The PDK used here is IHP SG13G2 with a modified .lib file: the timing, capacitance and power values were changed, while the .lef, .gds and wire RC files are unchanged. All results below are for the modified .lib, and differ from what the original PDK gives.

==> src/rtl/boot_pkg.sv <==
// Shared types and constants for the UART boot loader: FSM state encoding,
// abort-cause codes and the instruction word width. Honors BOOT_CHECKSUM_EN.
package boot_pkg;

    localparam int WORD_W = 32;
    localparam int BYTE_W = 8;
    localparam int CNT_W  = 17;

    localparam logic [1:0] ERR_NONE    = 2'b00;
    localparam logic [1:0] ERR_TIMEOUT = 2'b01;
    localparam logic [1:0] ERR_LEN     = 2'b10;
    localparam logic [1:0] ERR_CSUM    = 2'b11;

    // S_CSUM only exists when the trailing checksum byte is actually verified.
    typedef enum logic [2:0] {
        S_IDLE,
        S_LEN_LO,
        S_LEN_HI,
        S_DATA,
        S_DONE,
        S_ERROR
`ifdef BOOT_CHECKSUM_EN
        ,
        S_CSUM
`endif
    } boot_state_t;

    // States in which a frame is being received and the inter-byte timer runs.
    function automatic logic in_frame(input boot_state_t s);
        logic r;
        r = 1'b0;
        case (s)
            S_LEN_LO, S_LEN_HI, S_DATA: r = 1'b1;
`ifdef BOOT_CHECKSUM_EN
            S_CSUM:                     r = 1'b1;
`endif
            default:                    r = 1'b0;
        endcase
        return r;
    endfunction

endpackage

==> src/rtl/boot_timeout.sv <==
// Inter-byte timeout: counts clocks since the last reload while enabled and
// flags expiry on the TIMEOUT_CYCLES-th consecutive clock without a reload.
module boot_timeout #(
    parameter int TIMEOUT_CYCLES = 1_000_000
) (
    input  logic clk,
    input  logic rst_n,
    input  logic reload,
    input  logic enable,
    output logic expired
);

    localparam int CW = $clog2(TIMEOUT_CYCLES + 1);

    logic [CW-1:0] cnt;

    // A reload in the same cycle always wins, so a byte arriving on the last
    // permitted clock is never lost to the timer.
    assign expired = enable && !reload && (cnt == CW'(TIMEOUT_CYCLES - 1));

    always_ff @(posedge clk or negedge rst_n) begin
        if (!rst_n) begin
            cnt <= '0;
        end else if (reload || !enable) begin
            cnt <= '0;
        end else if (!expired) begin
            cnt <= cnt + 1'b1;
        end
    end

endmodule

==> src/rtl/boot_loader_ctrl.sv <==
// UART boot loader: parses SYNC, LEN_LO, LEN_HI, LEN little-endian words and an
// optional checksum byte, writing words to instruction memory. BOOT_CHECKSUM_EN
// enables the XOR checksum check.
module boot_loader_ctrl
    import boot_pkg::*;
#(
    parameter int          ADDR_WIDTH     = 10,
    parameter int          CLK_FREQ       = 100_000_000,
    parameter int          TIMEOUT_CYCLES = CLK_FREQ / 100,
    parameter logic [7:0]  SYNC_BYTE      = 8'hA5
) (
    input  logic                  clk,
    input  logic                  rst_n,
    input  logic [7:0]            rx_data,
    input  logic                  rx_wr,
    output logic                  imem_we,
    output logic [ADDR_WIDTH-1:0] imem_addr,
    output logic [31:0]           imem_wdata,
    output logic                  busy,
    output logic                  done,
    output logic                  err,
    output logic [1:0]            err_code
);

    localparam logic [CNT_W-1:0] MAX_WORDS = CNT_W'(1) << ADDR_WIDTH;

    boot_state_t       state;
    logic [7:0]        len_lo;
    logic [15:0]       len;
    logic [CNT_W-1:0]  word_cnt;
    logic [1:0]        byte_idx;
    logic              sync_hit;
    logic              frame_active;
    logic              tmo_expired;
    logic [CNT_W-1:0]  len_next;
    logic              last_word;
`ifdef BOOT_CHECKSUM_EN
    logic [7:0]        csum;
`endif

    assign sync_hit     = rx_wr && (rx_data == SYNC_BYTE);
    assign frame_active = in_frame(state);
    assign len_next     = {1'b0, rx_data, len_lo};
    assign last_word    = (word_cnt + CNT_W'(1)) == {1'b0, len};

    boot_timeout #(
        .TIMEOUT_CYCLES (TIMEOUT_CYCLES)
    ) u_timeout (
        .clk     (clk),
        .rst_n   (rst_n),
        .reload  (rx_wr),
        .enable  (frame_active),
        .expired (tmo_expired)
    );

    // imem_wdata doubles as the byte shift register: it holds the complete
    // word during the imem_we cycle, and a byte arriving in that same cycle
    // only shifts in at its end.
    always_ff @(posedge clk or negedge rst_n) begin
        if (!rst_n) begin
            state      <= S_IDLE;
            len_lo     <= '0;
            len        <= '0;
            word_cnt   <= '0;
            byte_idx   <= '0;
            imem_we    <= 1'b0;
            imem_addr  <= '0;
            imem_wdata <= '0;
            busy       <= 1'b0;
            done       <= 1'b0;
            err        <= 1'b0;
            err_code   <= ERR_NONE;
`ifdef BOOT_CHECKSUM_EN
            csum       <= '0;
`endif
        end else begin
            imem_we <= 1'b0;

            case (state)
                S_IDLE, S_DONE, S_ERROR: begin
                    if (sync_hit) begin
                        state     <= S_LEN_LO;
                        busy      <= 1'b1;
                        done      <= 1'b0;
                        err       <= 1'b0;
                        err_code  <= ERR_NONE;
                        word_cnt  <= '0;
                        byte_idx  <= '0;
                        imem_addr <= '0;
`ifdef BOOT_CHECKSUM_EN
                        csum      <= '0;
`endif
                    end
                end

                S_LEN_LO: begin
                    if (rx_wr) begin
                        len_lo <= rx_data;
                        state  <= S_LEN_HI;
`ifdef BOOT_CHECKSUM_EN
                        csum   <= csum ^ rx_data;
`endif
                    end
                end

                S_LEN_HI: begin
                    if (rx_wr) begin
                        len <= len_next[15:0];
`ifdef BOOT_CHECKSUM_EN
                        csum <= csum ^ rx_data;
`endif
                        if (len_next > MAX_WORDS) begin
                            state    <= S_ERROR;
                            busy     <= 1'b0;
                            err      <= 1'b1;
                            err_code <= ERR_LEN;
                        end else if (len_next == '0) begin
`ifdef BOOT_CHECKSUM_EN
                            state <= S_CSUM;
`else
                            state <= S_DONE;
                            busy  <= 1'b0;
                            done  <= 1'b1;
`endif
                        end else begin
                            state <= S_DATA;
                        end
                    end
                end

                S_DATA: begin
                    if (rx_wr) begin
                        imem_wdata <= {rx_data, imem_wdata[31:8]};
                        byte_idx   <= byte_idx + 2'd1;
`ifdef BOOT_CHECKSUM_EN
                        csum       <= csum ^ rx_data;
`endif
                        if (byte_idx == 2'd3) begin
                            imem_we   <= 1'b1;
                            imem_addr <= word_cnt[ADDR_WIDTH-1:0];
                            word_cnt  <= word_cnt + CNT_W'(1);
                            if (last_word) begin
`ifdef BOOT_CHECKSUM_EN
                                state <= S_CSUM;
`else
                                state <= S_DONE;
                                busy  <= 1'b0;
                                done  <= 1'b1;
`endif
                            end
                        end
                    end
                end

`ifdef BOOT_CHECKSUM_EN
                S_CSUM: begin
                    if (rx_wr) begin
                        busy <= 1'b0;
                        if (rx_data == csum) begin
                            state <= S_DONE;
                            done  <= 1'b1;
                        end else begin
                            state    <= S_ERROR;
                            err      <= 1'b1;
                            err_code <= ERR_CSUM;
                        end
                    end
                end
`endif

                default: begin
                    state <= S_IDLE;
                    busy  <= 1'b0;
                end
            endcase

            // Expiry is suppressed whenever rx_wr is high, so it never
            // competes with the byte handling above.
            if (tmo_expired) begin
                state    <= S_ERROR;
                busy     <= 1'b0;
                done     <= 1'b0;
                err      <= 1'b1;
                err_code <= ERR_TIMEOUT;
            end
        end
    end

endmodule
==> config.mk <==
export PLATFORM = ihp-sg13g2
export DESIGN_NAME = boot_loader_ctrl
export DESIGN_NICKNAME = d
export VERILOG_FILES = /design/src/rtl/boot_pkg.sv /design/src/rtl/boot_timeout.sv /design/src/rtl/boot_loader_ctrl.sv
export SDC_FILE = /design/constraint.sdc
export NUM_CORES = 1
export LEC_CHECK = 0
export BUFFER_PORTS_ARGS = -buffer_cell sg13g2_buf_2
export CORE_UTILIZATION = 53
export DETAILED_ROUTE_END_ITERATION = 10
export GPL_TIMING_DRIVEN = 1
export HOLD_SLACK_MARGIN = 0.03
export LIB_FILES = /design/modified/sg13g2_stdcell_typ_1p20V_25C.lib
export PLACE_DENSITY_LB_ADDON = 0.05
export SYNTH_ARGS = -nofsm -noshare
export SYNTH_HDL_FRONTEND = slang
export SYNTH_SLANG_ARGS = --single-unit
==> constraint.sdc <==
create_clock -name clk -period 2 [get_ports clk]
set_input_delay 0.3 -clock clk [delete_from_list [all_inputs] [get_ports clk]]
set_output_delay 0.3 -clock clk [all_outputs]
set_load 0.1 [all_outputs]
==> ihp-sg13g2_excerpts/config.mk <==
# Excerpt of ihp-sg13g2/config.mk
# A value set with ?= is a default, which the design's own settings replace.
export DONT_USE_CELLS += \
sg13g2_lgcp_1 \
sg13g2_sighold \
sg13g2_slgcp_1 \
sg13g2_dfrbp_2
export IO_PLACER_V ?= Metal2
export IO_PLACER_H ?= Metal3
export MIN_ROUTING_LAYER    ?= Metal2
export MAX_ROUTING_LAYER    ?= Metal5
==> ihp-sg13g2_excerpts/tech.lef <==
# Excerpt of ihp-sg13g2/lef/sg13g2_tech.lef
LAYER Metal1
  TYPE ROUTING ;
  DIRECTION HORIZONTAL ;
  PITCH 0.42 ;
  WIDTH 0.16 ;
END Metal1
LAYER Metal2
  TYPE ROUTING ;
  DIRECTION VERTICAL ;
  PITCH 0.48 ;
  WIDTH 0.20 ;
END Metal2
LAYER Metal3
  TYPE ROUTING ;
  DIRECTION HORIZONTAL ;
  PITCH 0.42 ;
  WIDTH 0.20 ;
END Metal3
LAYER Metal4
  TYPE ROUTING ;
  DIRECTION VERTICAL ;
  PITCH 0.48 ;
  WIDTH 0.20 ;
END Metal4
LAYER Metal5
  TYPE ROUTING ;
  DIRECTION HORIZONTAL ;
  PITCH 0.42 ;
  WIDTH 0.20 ;
END Metal5
# Excerpt of ihp-sg13g2/lef/sg13g2_stdcell.lef
SITE CoreSite
  CLASS CORE ;
  SIZE 0.48 BY 3.78 ;
END CoreSite
==> ihp-sg13g2_excerpts/setRC.tcl <==
# Excerpt of ihp-sg13g2/setRC.tcl
# Resistance in kohm and capacitance in pF, per um of wire. Final timing uses extracted values instead.
set_layer_rc -layer Metal2 -resistance 2.53519E-03 -capacitance 1.69121E-04
set_layer_rc -layer Metal3 -resistance 1.54329E-03 -capacitance 1.82832E-04
set_layer_rc -layer Metal4 -resistance 6.31424E-04 -capacitance 1.66454E-04
set_layer_rc -layer Metal5 -resistance 6.84051E-04 -capacitance 8.57431E-05
set_wire_rc -signal -resistance 2.07259E-03 -capacitance 1.73072E-04
set_wire_rc -clock -resistance 2.48603E-03 -capacitance 1.44812E-04
==> ihp-sg13g2_excerpts/modified/cells.lib <==
/* modified .lib: these are not the original PDK's values */
/* Excerpt of the modified library that the flow read. It holds, for a selection of cell families,
   the type with the most total area after synthesis. Some cells of the worst setup path after
   layout are included. Some of that path's arcs have their delay table, with only the index points
   near the path's slews and loads. Where several tables fit an arc's edges, the slowest sets its
   delay; tables that set no delay on this path are left out. The other tables are samples, cut to
   their first index points. Everything else is left out. */
/* /design/modified/sg13g2_stdcell_typ_1p20V_25C.lib (modified) */
library (sg13g2_stdcell_typ_1p20V_25C) {
  delay_model : table_lookup;
  capacitive_load_unit (1,pf);
  leakage_power_unit : "1pW";
  time_unit : "1ns";
  voltage_unit : "1V";
  input_threshold_pct_fall : 50;
  input_threshold_pct_rise : 50;
  nom_voltage : 1.2;
  output_threshold_pct_fall : 50;
  output_threshold_pct_rise : 50;
  slew_lower_threshold_pct_fall : 20;
  slew_lower_threshold_pct_rise : 20;
  slew_upper_threshold_pct_fall : 80;
  slew_upper_threshold_pct_rise : 80;
  power_lut_template (POWER_7x7ds1) {
    variable_1 : input_transition_time;
    variable_2 : total_output_net_capacitance;
  }
  lu_table_template (TIMING_DELAY_7x7ds1) {
    variable_1 : input_net_transition;
    variable_2 : total_output_net_capacitance;
  }
  power_lut_template (passive_POWER_7x1ds1) {
    variable_1 : input_transition_time;
  }
  cell (sg13g2_a21oi_1) {
    area : 9.072;
    cell_leakage_power : 130.504;
    pin (Y) {
      direction : "output";
      function : "!((A1*A2)+B1)";
      max_capacitance : 0.3;
    }
    pin (A1) {
      direction : "input";
      capacitance : 0.00250155;
    }
    pin (A2) {
      direction : "input";
      capacitance : 0.00253108;
    }
    pin (B1) {
      direction : "input";
      capacitance : 0.00238898;
    }
  }
  cell (sg13g2_a21oi_2) {
    area : 14.5152;
    pin (Y) {
      direction : "output";
      function : "!((A1*A2)+B1)";
      max_capacitance : 0.6;
      timing () {
        related_pin : "A1";
        timing_sense : negative_unate;
        timing_type : combinational;
        cell_fall (TIMING_DELAY_7x7ds1) {
          index_1 ("0.0186, 0.0966");
          index_2 ("0.001, 0.0468, 0.078");
          values ( \
            "0.0516151, 0.191089, 0.28289", \
            "0.0911252, 0.251194, 0.343653" \
          );
        }
      }
    }
    pin (A1) {
      direction : "input";
      capacitance : 0.00482482;
    }
    pin (A2) {
      direction : "input";
      capacitance : 0.00504663;
    }
    pin (B1) {
      direction : "input";
      capacitance : 0.00468129;
    }
  }
  cell (sg13g2_and2_1) {
    area : 9.072;
    cell_leakage_power : 82.566;
    pin (X) {
      direction : "output";
      function : "(A*B)";
      max_capacitance : 0.3;
      timing () {
        related_pin : "A";
        timing_sense : positive_unate;
        timing_type : combinational;
        cell_rise (TIMING_DELAY_7x7ds1) {
          index_1 ("0.0186, 0.0966");
          index_2 ("0.001, 0.0234, 0.039");
          values ( \
            "0.0735902, 0.149941, 0.198451", \
            "0.109321, 0.186752, 0.235178" \
          );
        }
      }
    }
    pin (A) {
      direction : "input";
      capacitance : 0.00261884;
    }
    pin (B) {
      direction : "input";
      capacitance : 0.0026122;
    }
  }
  cell (sg13g2_buf_1) {
    area : 7.2576;
    cell_leakage_power : 81.6346;
    pin (X) {
      direction : "output";
      function : "A";
      max_capacitance : 0.3;
      timing () {
        related_pin : "A";
        timing_sense : positive_unate;
        timing_type : combinational;
        cell_rise (TIMING_DELAY_7x7ds1) {
          index_1 ("0.0966, 0.174, 0.3294");
          index_2 ("0.001, 0.0234, 0.039");
          values ( \
            "0.0995692, 0.179074, 0.23145", \
            "0.124546, 0.204935, 0.257212", \
            "0.15949, 0.243245, 0.295423" \
          );
        }
      }
    }
    pin (A) {
      direction : "input";
      capacitance : 0.00208232;
    }
  }
  cell (sg13g2_dfrbpq_1) {
    area : 48.9888;
    cell_leakage_power : 597.304;
    pin (Q) {
      direction : "output";
      function : "IQ";
      max_capacitance : 0.3;
    }
    pin (CLK) {
      direction : "input";
      capacitance : 0.00276968;
      internal_power () {
        rise_power (passive_POWER_7x1ds1) {
          index_1 ("0.0186, 0.0966");
          values ( \
            "0.0146922, 0.0141785" \
          );
        }
      }
    }
    pin (D) {
      direction : "input";
      capacitance : 0.00141962;
    }
    pin (RESET_B) {
      direction : "input";
      capacitance : 0.00508666;
    }
    ff (IQ,IQN) {
      clear : "RESET_B'";
      clocked_on : "CLK";
      next_state : "D";
    }
  }
  cell (sg13g2_dfrbpq_2) {
    area : 50.8032;
    pin (Q) {
      direction : "output";
      function : "IQ";
      max_capacitance : 0.6;
      timing () {
        related_pin : "CLK";
        timing_sense : non_unate;
        timing_type : rising_edge;
        cell_rise (TIMING_DELAY_7x7ds1) {
          index_1 ("0.0186, 0.0966, 0.174");
          index_2 ("0.001, 0.0468, 0.078");
          values ( \
            "0.205999, 0.294271, 0.347849", \
            "0.252184, 0.340446, 0.393983", \
            "0.283779, 0.372021, 0.425507" \
          );
        }
      }
    }
    pin (CLK) {
      direction : "input";
      capacitance : 0.00277906;
    }
    pin (D) {
      direction : "input";
      capacitance : 0.00142328;
    }
    pin (RESET_B) {
      direction : "input";
      capacitance : 0.00513072;
    }
    ff (IQ,IQN) {
      clear : "RESET_B'";
      clocked_on : "CLK";
      next_state : "D";
    }
  }
  cell (sg13g2_inv_1) {
    area : 5.4432;
    cell_leakage_power : 68.0435;
    pin (Y) {
      direction : "output";
      function : "!(A)";
      max_capacitance : 0.3;
      timing () {
        related_pin : "A";
        timing_sense : negative_unate;
        timing_type : combinational;
        cell_rise (TIMING_DELAY_7x7ds1) {
          index_1 ("0.0186, 0.0966");
          index_2 ("0.001, 0.0234, 0.039");
          values ( \
            "0.0335205, 0.138382, 0.208863", \
            "0.0649284, 0.207628, 0.280917" \
          );
        }
      }
    }
    pin (A) {
      direction : "input";
      capacitance : 0.00278143;
    }
  }
  cell (sg13g2_mux2_1) {
    area : 18.144;
    cell_leakage_power : 167.511;
    pin (X) {
      direction : "output";
      function : "(!S*A0)+(S*A1)";
      max_capacitance : 0.3;
      timing () {
        related_pin : "S";
        timing_sense : negative_unate;
        timing_type : combinational;
        when : "(A0 * !A1)";
        cell_fall (TIMING_DELAY_7x7ds1) {
          index_1 ("0.0186, 0.0966, 0.174");
          index_2 ("0.001, 0.0234");
          values ( \
            "0.221771, 0.327494", \
            "0.275187, 0.380795", \
            "0.309226, 0.414645" \
          );
        }
      }
      internal_power () {
        related_pin : "S";
        rise_power (POWER_7x7ds1) {
          index_1 ("0.0186, 0.0966, 0.174");
          index_2 ("0.001, 0.0234, 0.039");
          values ( \
            "0.010166, 0.0105923, 0.0106231", \
            "0.0100637, 0.0104683, 0.0105337", \
            "0.0100287, 0.0103541, 0.0104231" \
          );
        }
      }
    }
    pin (A0) {
      direction : "input";
      capacitance : 0.002002;
    }
    pin (A1) {
      direction : "input";
      capacitance : 0.00207692;
    }
    pin (S) {
      direction : "input";
      capacitance : 0.00363622;
    }
  }
  cell (sg13g2_nand2_1) {
    area : 7.2576;
    cell_leakage_power : 98.3072;
    pin (Y) {
      direction : "output";
      function : "!(A*B)";
      max_capacitance : 0.3;
    }
    pin (A) {
      direction : "input";
      capacitance : 0.00268391;
    }
    pin (B) {
      direction : "input";
      capacitance : 0.00276965;
    }
  }
  cell (sg13g2_nand4_1) {
    area : 10.8864;
    pin (Y) {
      direction : "output";
      function : "!(A*B*C*D)";
      max_capacitance : 0.3;
      timing () {
        related_pin : "C";
        timing_sense : negative_unate;
        timing_type : combinational;
        cell_fall (TIMING_DELAY_7x7ds1) {
          index_1 ("0.0966, 0.174, 0.3294, 0.6408");
          index_2 ("0.001, 0.0234");
          values ( \
            "0.122663, 0.335909", \
            "0.143633, 0.366409", \
            "0.174607, 0.421189", \
            "0.216267, 0.514578" \
          );
        }
      }
    }
    pin (A) {
      direction : "input";
      capacitance : 0.00267006;
    }
    pin (B) {
      direction : "input";
      capacitance : 0.00279962;
    }
    pin (C) {
      direction : "input";
      capacitance : 0.00281704;
    }
    pin (D) {
      direction : "input";
      capacitance : 0.00278939;
    }
  }
  cell (sg13g2_nor2_1) {
    area : 7.2576;
    cell_leakage_power : 101.167;
    pin (Y) {
      direction : "output";
      function : "!(A+B)";
      max_capacitance : 0.3;
    }
    pin (A) {
      direction : "input";
      capacitance : 0.00252376;
    }
    pin (B) {
      direction : "input";
      capacitance : 0.00242282;
    }
  }
  cell (sg13g2_nor3_2) {
    area : 16.3296;
    pin (Y) {
      direction : "output";
      function : "!(A+B+C)";
      max_capacitance : 0.6;
      timing () {
        related_pin : "B";
        timing_sense : negative_unate;
        timing_type : combinational;
        cell_rise (TIMING_DELAY_7x7ds1) {
          index_1 ("0.174, 0.3294");
          index_2 ("0.001, 0.0468, 0.078");
          values ( \
            "0.150517, 0.470779, 0.670958", \
            "0.176635, 0.54328, 0.748358" \
          );
        }
      }
    }
    pin (A) {
      direction : "input";
      capacitance : 0.00478054;
    }
    pin (B) {
      direction : "input";
      capacitance : 0.00477399;
    }
    pin (C) {
      direction : "input";
      capacitance : 0.00462464;
    }
  }
  cell (sg13g2_o21ai_1) {
    area : 9.072;
    cell_leakage_power : 145.636;
    pin (Y) {
      direction : "output";
      function : "!((A1+A2)*B1)";
      max_capacitance : 0.3;
      timing () {
        related_pin : "A1";
        timing_sense : negative_unate;
        timing_type : combinational;
        cell_rise (TIMING_DELAY_7x7ds1) {
          index_1 ("0.174, 0.3294");
          index_2 ("0.001, 0.0234");
          values ( \
            "0.140077, 0.349031", \
            "0.172421, 0.411461" \
          );
        }
      }
      internal_power () {
        related_pin : "B1";
        rise_power (POWER_7x7ds1) {
          index_1 ("0.0186, 0.0966");
          index_2 ("0.001, 0.0234");
          values ( \
            "0.00214041, 0.00278949", \
            "0.00194658, 0.00249118" \
          );
        }
      }
    }
    pin (A1) {
      direction : "input";
      capacitance : 0.00236009;
    }
    pin (A2) {
      direction : "input";
      capacitance : 0.00233842;
    }
    pin (B1) {
      direction : "input";
      capacitance : 0.00224674;
    }
  }
  cell (sg13g2_or2_1) {
    area : 9.072;
    cell_leakage_power : 140.172;
    pin (X) {
      direction : "output";
      function : "(A+B)";
      max_capacitance : 0.3;
      timing () {
        related_pin : "A";
        timing_sense : positive_unate;
        timing_type : combinational;
        cell_rise (TIMING_DELAY_7x7ds1) {
          index_1 ("0.0186, 0.0966");
          index_2 ("0.001, 0.0234");
          values ( \
            "0.0924414, 0.200639", \
            "0.15339, 0.262446" \
          );
        }
      }
    }
    pin (A) {
      direction : "input";
      capacitance : 0.00185156;
    }
    pin (B) {
      direction : "input";
      capacitance : 0.00172284;
    }
  }
  cell (sg13g2_xnor2_1) {
    area : 14.5152;
    cell_leakage_power : 190.872;
    pin (Y) {
      direction : "output";
      function : "!(A^B)";
      max_capacitance : 0.3;
      timing () {
        related_pin : "A";
        timing_sense : non_unate;
        timing_type : combinational;
        cell_rise (TIMING_DELAY_7x7ds1) {
          index_1 ("0.0186, 0.0966, 0.174");
          index_2 ("0.001, 0.0234, 0.039");
          values ( \
            "0.0625555, 0.214377, 0.317799", \
            "0.0942285, 0.25137, 0.355211", \
            "0.113904, 0.283322, 0.388059" \
          );
        }
      }
    }
    pin (A) {
      direction : "input";
      capacitance : 0.00410391;
    }
    pin (B) {
      direction : "input";
      capacitance : 0.00371447;
    }
  }
}
The following results are with the modified .lib, not the original.
# == The excerpt's cells in the synthesized netlist ==
# synth_cells_by_type
lib_cell,n,area_um2
dfrbpq_1,114,5584.7
mux2_1,64,1161.2
o21ai_1,46,417.3
nor2_1,43,312.1
nand2_1,39,283.0
buf_1,34,246.8
xnor2_1,15,217.7
a21oi_1,17,154.2
nand4_1,13,141.5
and2_1,12,108.9
inv_1,18,98.0
or2_1,7,63.5
nor3_2,2,32.7
a21oi_2,1,14.5
other types (18),133,1556.6
all cells,558,10392.7

# == Slew, load and delay along the final worst setup path ==
# Loads are pin plus wire capacitance. Wire resistance can move a delay away from a plain table lookup.
# layout_launch
kind,reg2reg
launch_clk_at_ns,0.4300
# layout_arcs
lib_cell,pins,edges,wire_delay_in_ns,in_slew_ns,load_pF,cell_delay_ns
dfrbpq_2,CLK -> Q,rise -> rise,0.0000,0.0270,0.0133,0.2347
buf_2,A -> X,rise -> rise,0.0002,0.0499,0.0080,0.0982
nand4_1,A -> Y,rise -> fall,0.0000,0.0347,0.0118,0.1752
nor3_2,B -> Y,fall -> rise,0.0002,0.1883,0.0115,0.2276
buf_1,A -> X,rise -> rise,0.0002,0.1804,0.0067,0.1465
mux2_1,S -> X,rise -> fall,0.0001,0.0499,0.0081,0.2766
nor4_2,D -> Y,fall -> rise,0.0001,0.0777,0.0089,0.1864
nand4_1,C -> Y,rise -> fall,0.0001,0.1985,0.0099,0.2380
o21ai_1,A1 -> Y,fall -> rise,0.0002,0.1756,0.0036,0.1646
buf_2,A -> X,rise -> rise,0.0000,0.1068,0.0247,0.1602
a21oi_2,A1 -> Y,rise -> fall,0.0003,0.0742,0.0037,0.0889
a21o_1,B1 -> X,fall -> fall,0.0000,0.0873,0.0026,0.1763
# layout_capture
arrival_ns,2.6045
required_time_ns,2.2896
path_slack_ns,-0.3150

The following results are with the modified .lib, not the original.
==> out/qor.yml <==
outcome:
  run_status: "complete, but fails checks"
  failed_checks: "max-fanout violations, negative setup slack"
global_routing:
  metal3_usage: 0.142
  most_congested_layer_reported_by_global_routing: "Metal2"
  grt_overflow: 0
  grt_antenna_before_repair: 0
  grt.metal2_usage: 0.229
  gr-usage-all-layers: 0.0904
  grt_pass1_vias: 4968
  pin_count_of_the_biggest_net_entering_global_routing: 17
  global_route.usage.metal4: 0
  grt_first_pass_wirelength_um: 32200
run:
  timing.max_cap.violations: 0
layout:
  ant_diodes: 0
  area_growth_pct: 30.0
  layout.cell_area.non_filler_um2: 13500
  layout-drive-gt1-share: 0.208
  finish.net_count: 789
yosys:
  ys_top_cells_by_area: "sg13g2_dfrbpq_1 54%, sg13g2_mux2_1 11%, sg13g2_o21ai_1 4.0%"
  yosysWarnings: 1
  cell_area_synth_um2: 10400
  postSynthNetCount: 569
  synth_most_common_cell: "sg13g2_dfrbpq_1"
  yosysUniqueCellTypes: 32
  netlist_top_cells_count: "114 x sg13g2_dfrbpq_1, 64 x sg13g2_mux2_1, 46 x sg13g2_o21ai_1, 43 x sg13g2_nor2_1, 39 x sg13g2_nand2_1"
  post_synthesis_area_per_instance_um2: 18.6
  ys_seq_area_frac: 0.537
  ys_dominant_reg_cell: "sg13g2_dfrbpq_1"
  postSynthRegisterBits: 114
  synth.largest_area_cell: "sg13g2_dfrbpq_1"
  synthesis.instances: 558
  synth_largest_type_area_fraction: 0.537
sta:
  fanout_violations: 1
  finalHoldViolations: 0
  final_skew_ns: 0.00703
  normalized_max_slew_margin: 0.866
  finalWorstSetupSlack_ns: -0.315
  achievable-frequency_ghz: 0.432
  final.setup.tns_ns: -1.59
  worst-slew-pin-transition_ns: 0.336
  period_share: 1.16
  final.min_clock_period_ns: 2.31
  report.final.setup_viol: 6
  whs_ns: 0.198
  rsz0062_at_grt: "yes"
  final_max_tran_viols: 0
critical_path:
  crit_path_max_fanout: 5
  worstPathRequired_ns: 2.29
  worst_setup_path_start_kind: "flip-flop"
  worst-endpoint-arrival_ns: 2.60
  critical_path.slowest_cell: "sg13g2_mux2_1"
  critPathMaxStageDelay_ns: 0.28
  cp-end-kind: "flip-flop"
  worstSetupPathType: "flip-flop to flip-flop"
  worstPathCellList: "buf_2 > nand4_1 > nor3_2 > buf_1 > mux2_1 > nor4_2 > nand4_1 > o21ai_1 > buf_2 > a21oi_2 > a21o_1"
  r2r_cell_count: 11
floorplanning:
  n_tap_cell: 0
  fp.coreArea_um2: 19000
  die_y_um: 175
  pin_count: 59
  std_cell_rows: 36
  initial_utilization: 0.547
  die_width_um: 175
  design.die.area_um2: 30600
clocking:
  clock_tree.buffer_depth: 3
  cts_root_buffer: "sg13g2_buf_8"
  tritoncts: "done"
  clk_latency_ns: 0.44
  clock_buffers_created_by_tritoncts: 49
  holdBufCountCts: 0
  cts_htree_levels: 5
  cts.sinks: 114
  path_clk_slew_ns: 0.03
drt:
  drt_wl_total_um: 20100
  detailroute.wirelength.metal3_um: 8830
  dr_wl_metal4_um: 458
  postRouteAntennaNets: 0
  drt-metal2-wl_um: 10800
  routed_via_density: 6.02
  num_vias: 4759
  wl_per_cell_um: 25.4
  detail_route.first_pass.iterations: 4
  drt_drc_violations_left: 0
  detail_route.iter0.violations: 257
hold_path:
  timing.hold.worst_path_depth: 2
  worst_hold_path_type: "input pin to flip-flop"
power:
  powerDensity_nw_per_um2: 917
  vdd_drop_max_mv: 9.66
  p_leak_nw: 343
placed_design:
  dp_worst_setup_slack_ns: -0.267
  dpl-instance-area_um2: 11500
  gpl.final_weighted_congestion: 0.457
  place_hpwl_um: 14300
  io_buffer_count: 58
==> final timing paths <==
path | start | to | slack, ns
min in group asynchronous | rst_n | u_timeout.cnt[19] | 0.29
max reg2reg | word_cnt[6] | state[0] | -0.31
min | rx_data[0] | len_lo[0] | 0.20
min reg2reg | imem_addr[6] | imem_addr[6] | 0.34
max in group asynchronous | rst_n | len[14] | 1.17
max | word_cnt[6] | state[0] | -0.31
==> worst max-delay path, delay by kind of cell (launching register included) <==
kind	cells	cell delay (ns)
DFF	1	0.23
AOI/OAI and AO/OA	3	0.43
muxes	1	0.28
and+or+nand+nor	4	0.84
buffers and inverters	3	0.41
==> final cells by class <==
cell class	instances	area [µm²]
sequential	114	5600
clock inverter	14	76.2
clock buffer	49	1500
inverter	18	98.0
timing repair buffer	215	1840
multi-input combinational	380	4390
fill	828	5490
==> layer usage <==
| layer | share of wire | up-vias |
|---|---|---|
| Metal1 | - | 2494 |
| Metal2 | 0.54 | 2165 |
| Metal3 | 0.44 | 100 |
| Metal4 | 0.023 | 0 |
| Metal5 | 0 | - |
==> registers in the layout, indices dropped and copies added (netlist names) <==
register,flops
len_lo,8
done,1
imem_addr,10
err,1
imem_we,1
err_code,2
state,3
u_timeout.cnt,20
word_cnt,17
byte_idx,2
imem_wdata,32
len,16
busy,1
==> through the flow <==
| step | total power, mW | cells | utilization |
|---|---|---|---|
| final | 12.4 | 790 | 0.711 |
| after global routing | 12.8 | 790 | 0.711 |
| after CTS | 12.4 | 783 | 0.700 |
| after detailed placement | 8.77 | 703 | 0.607 |
| after global placement | 8.73 | 703 | 0.607 |
| after floorplan | 8.02 | 558 | - |
==> repair_timing <==
action,in CTS,in global routing
resized for setup,9,30
setup endpoints to repair,8,39
gates cloned,0,0
setup buffers,17,10
pin swaps,9,25
==> where the power goes <==
part | switching, mW | internal (mW) | total [mW]
Combinational | 1.93 | 1.18 | 3.10
Clock | 0.905 | 2.68 | 3.58
Sequential | 0.329 | 5.38 | 5.71
==> cell usage in the layout, fill, tap and decap left out, types with 13 or more instances in the layout <==
master / netlist / layout
sg13g2_nor3_1: 17 / 16
sg13g2_buf_2: 8 / 74
sg13g2_a21oi_1: 17 / 16
sg13g2_buf_16: 0 / 16
sg13g2_buf_1: 34 / 130
sg13g2_o21ai_1: 46 / 46
sg13g2_nand3_1: 20 / 20
sg13g2_xnor2_1: 15 / 15
sg13g2_dfrbpq_1: 114 / 104
sg13g2_mux2_1: 64 / 64
sg13g2_buf_8: 4 / 40
sg13g2_inv_1: 18 / 32
sg13g2_nand2_1: 39 / 39
sg13g2_xor2_1: 13 / 13
sg13g2_nand4_1: 13 / 13
sg13g2_nor2_1: 43 / 39
==> kinds of logic (layout without fill, tap and decap cells) <==
logic type,count (synthesis),after routing,synth area share
AOI/OAI and AO/OA,82,82,0.0785
buffers and inverters,64,296,0.0492
muxes,65,65,0.115
and+or+nand+nor,205,205,0.180
DFF,114,114,0.537
xor gates and xnor gates,28,28,0.0391
(Power assumes the default switching activity.)
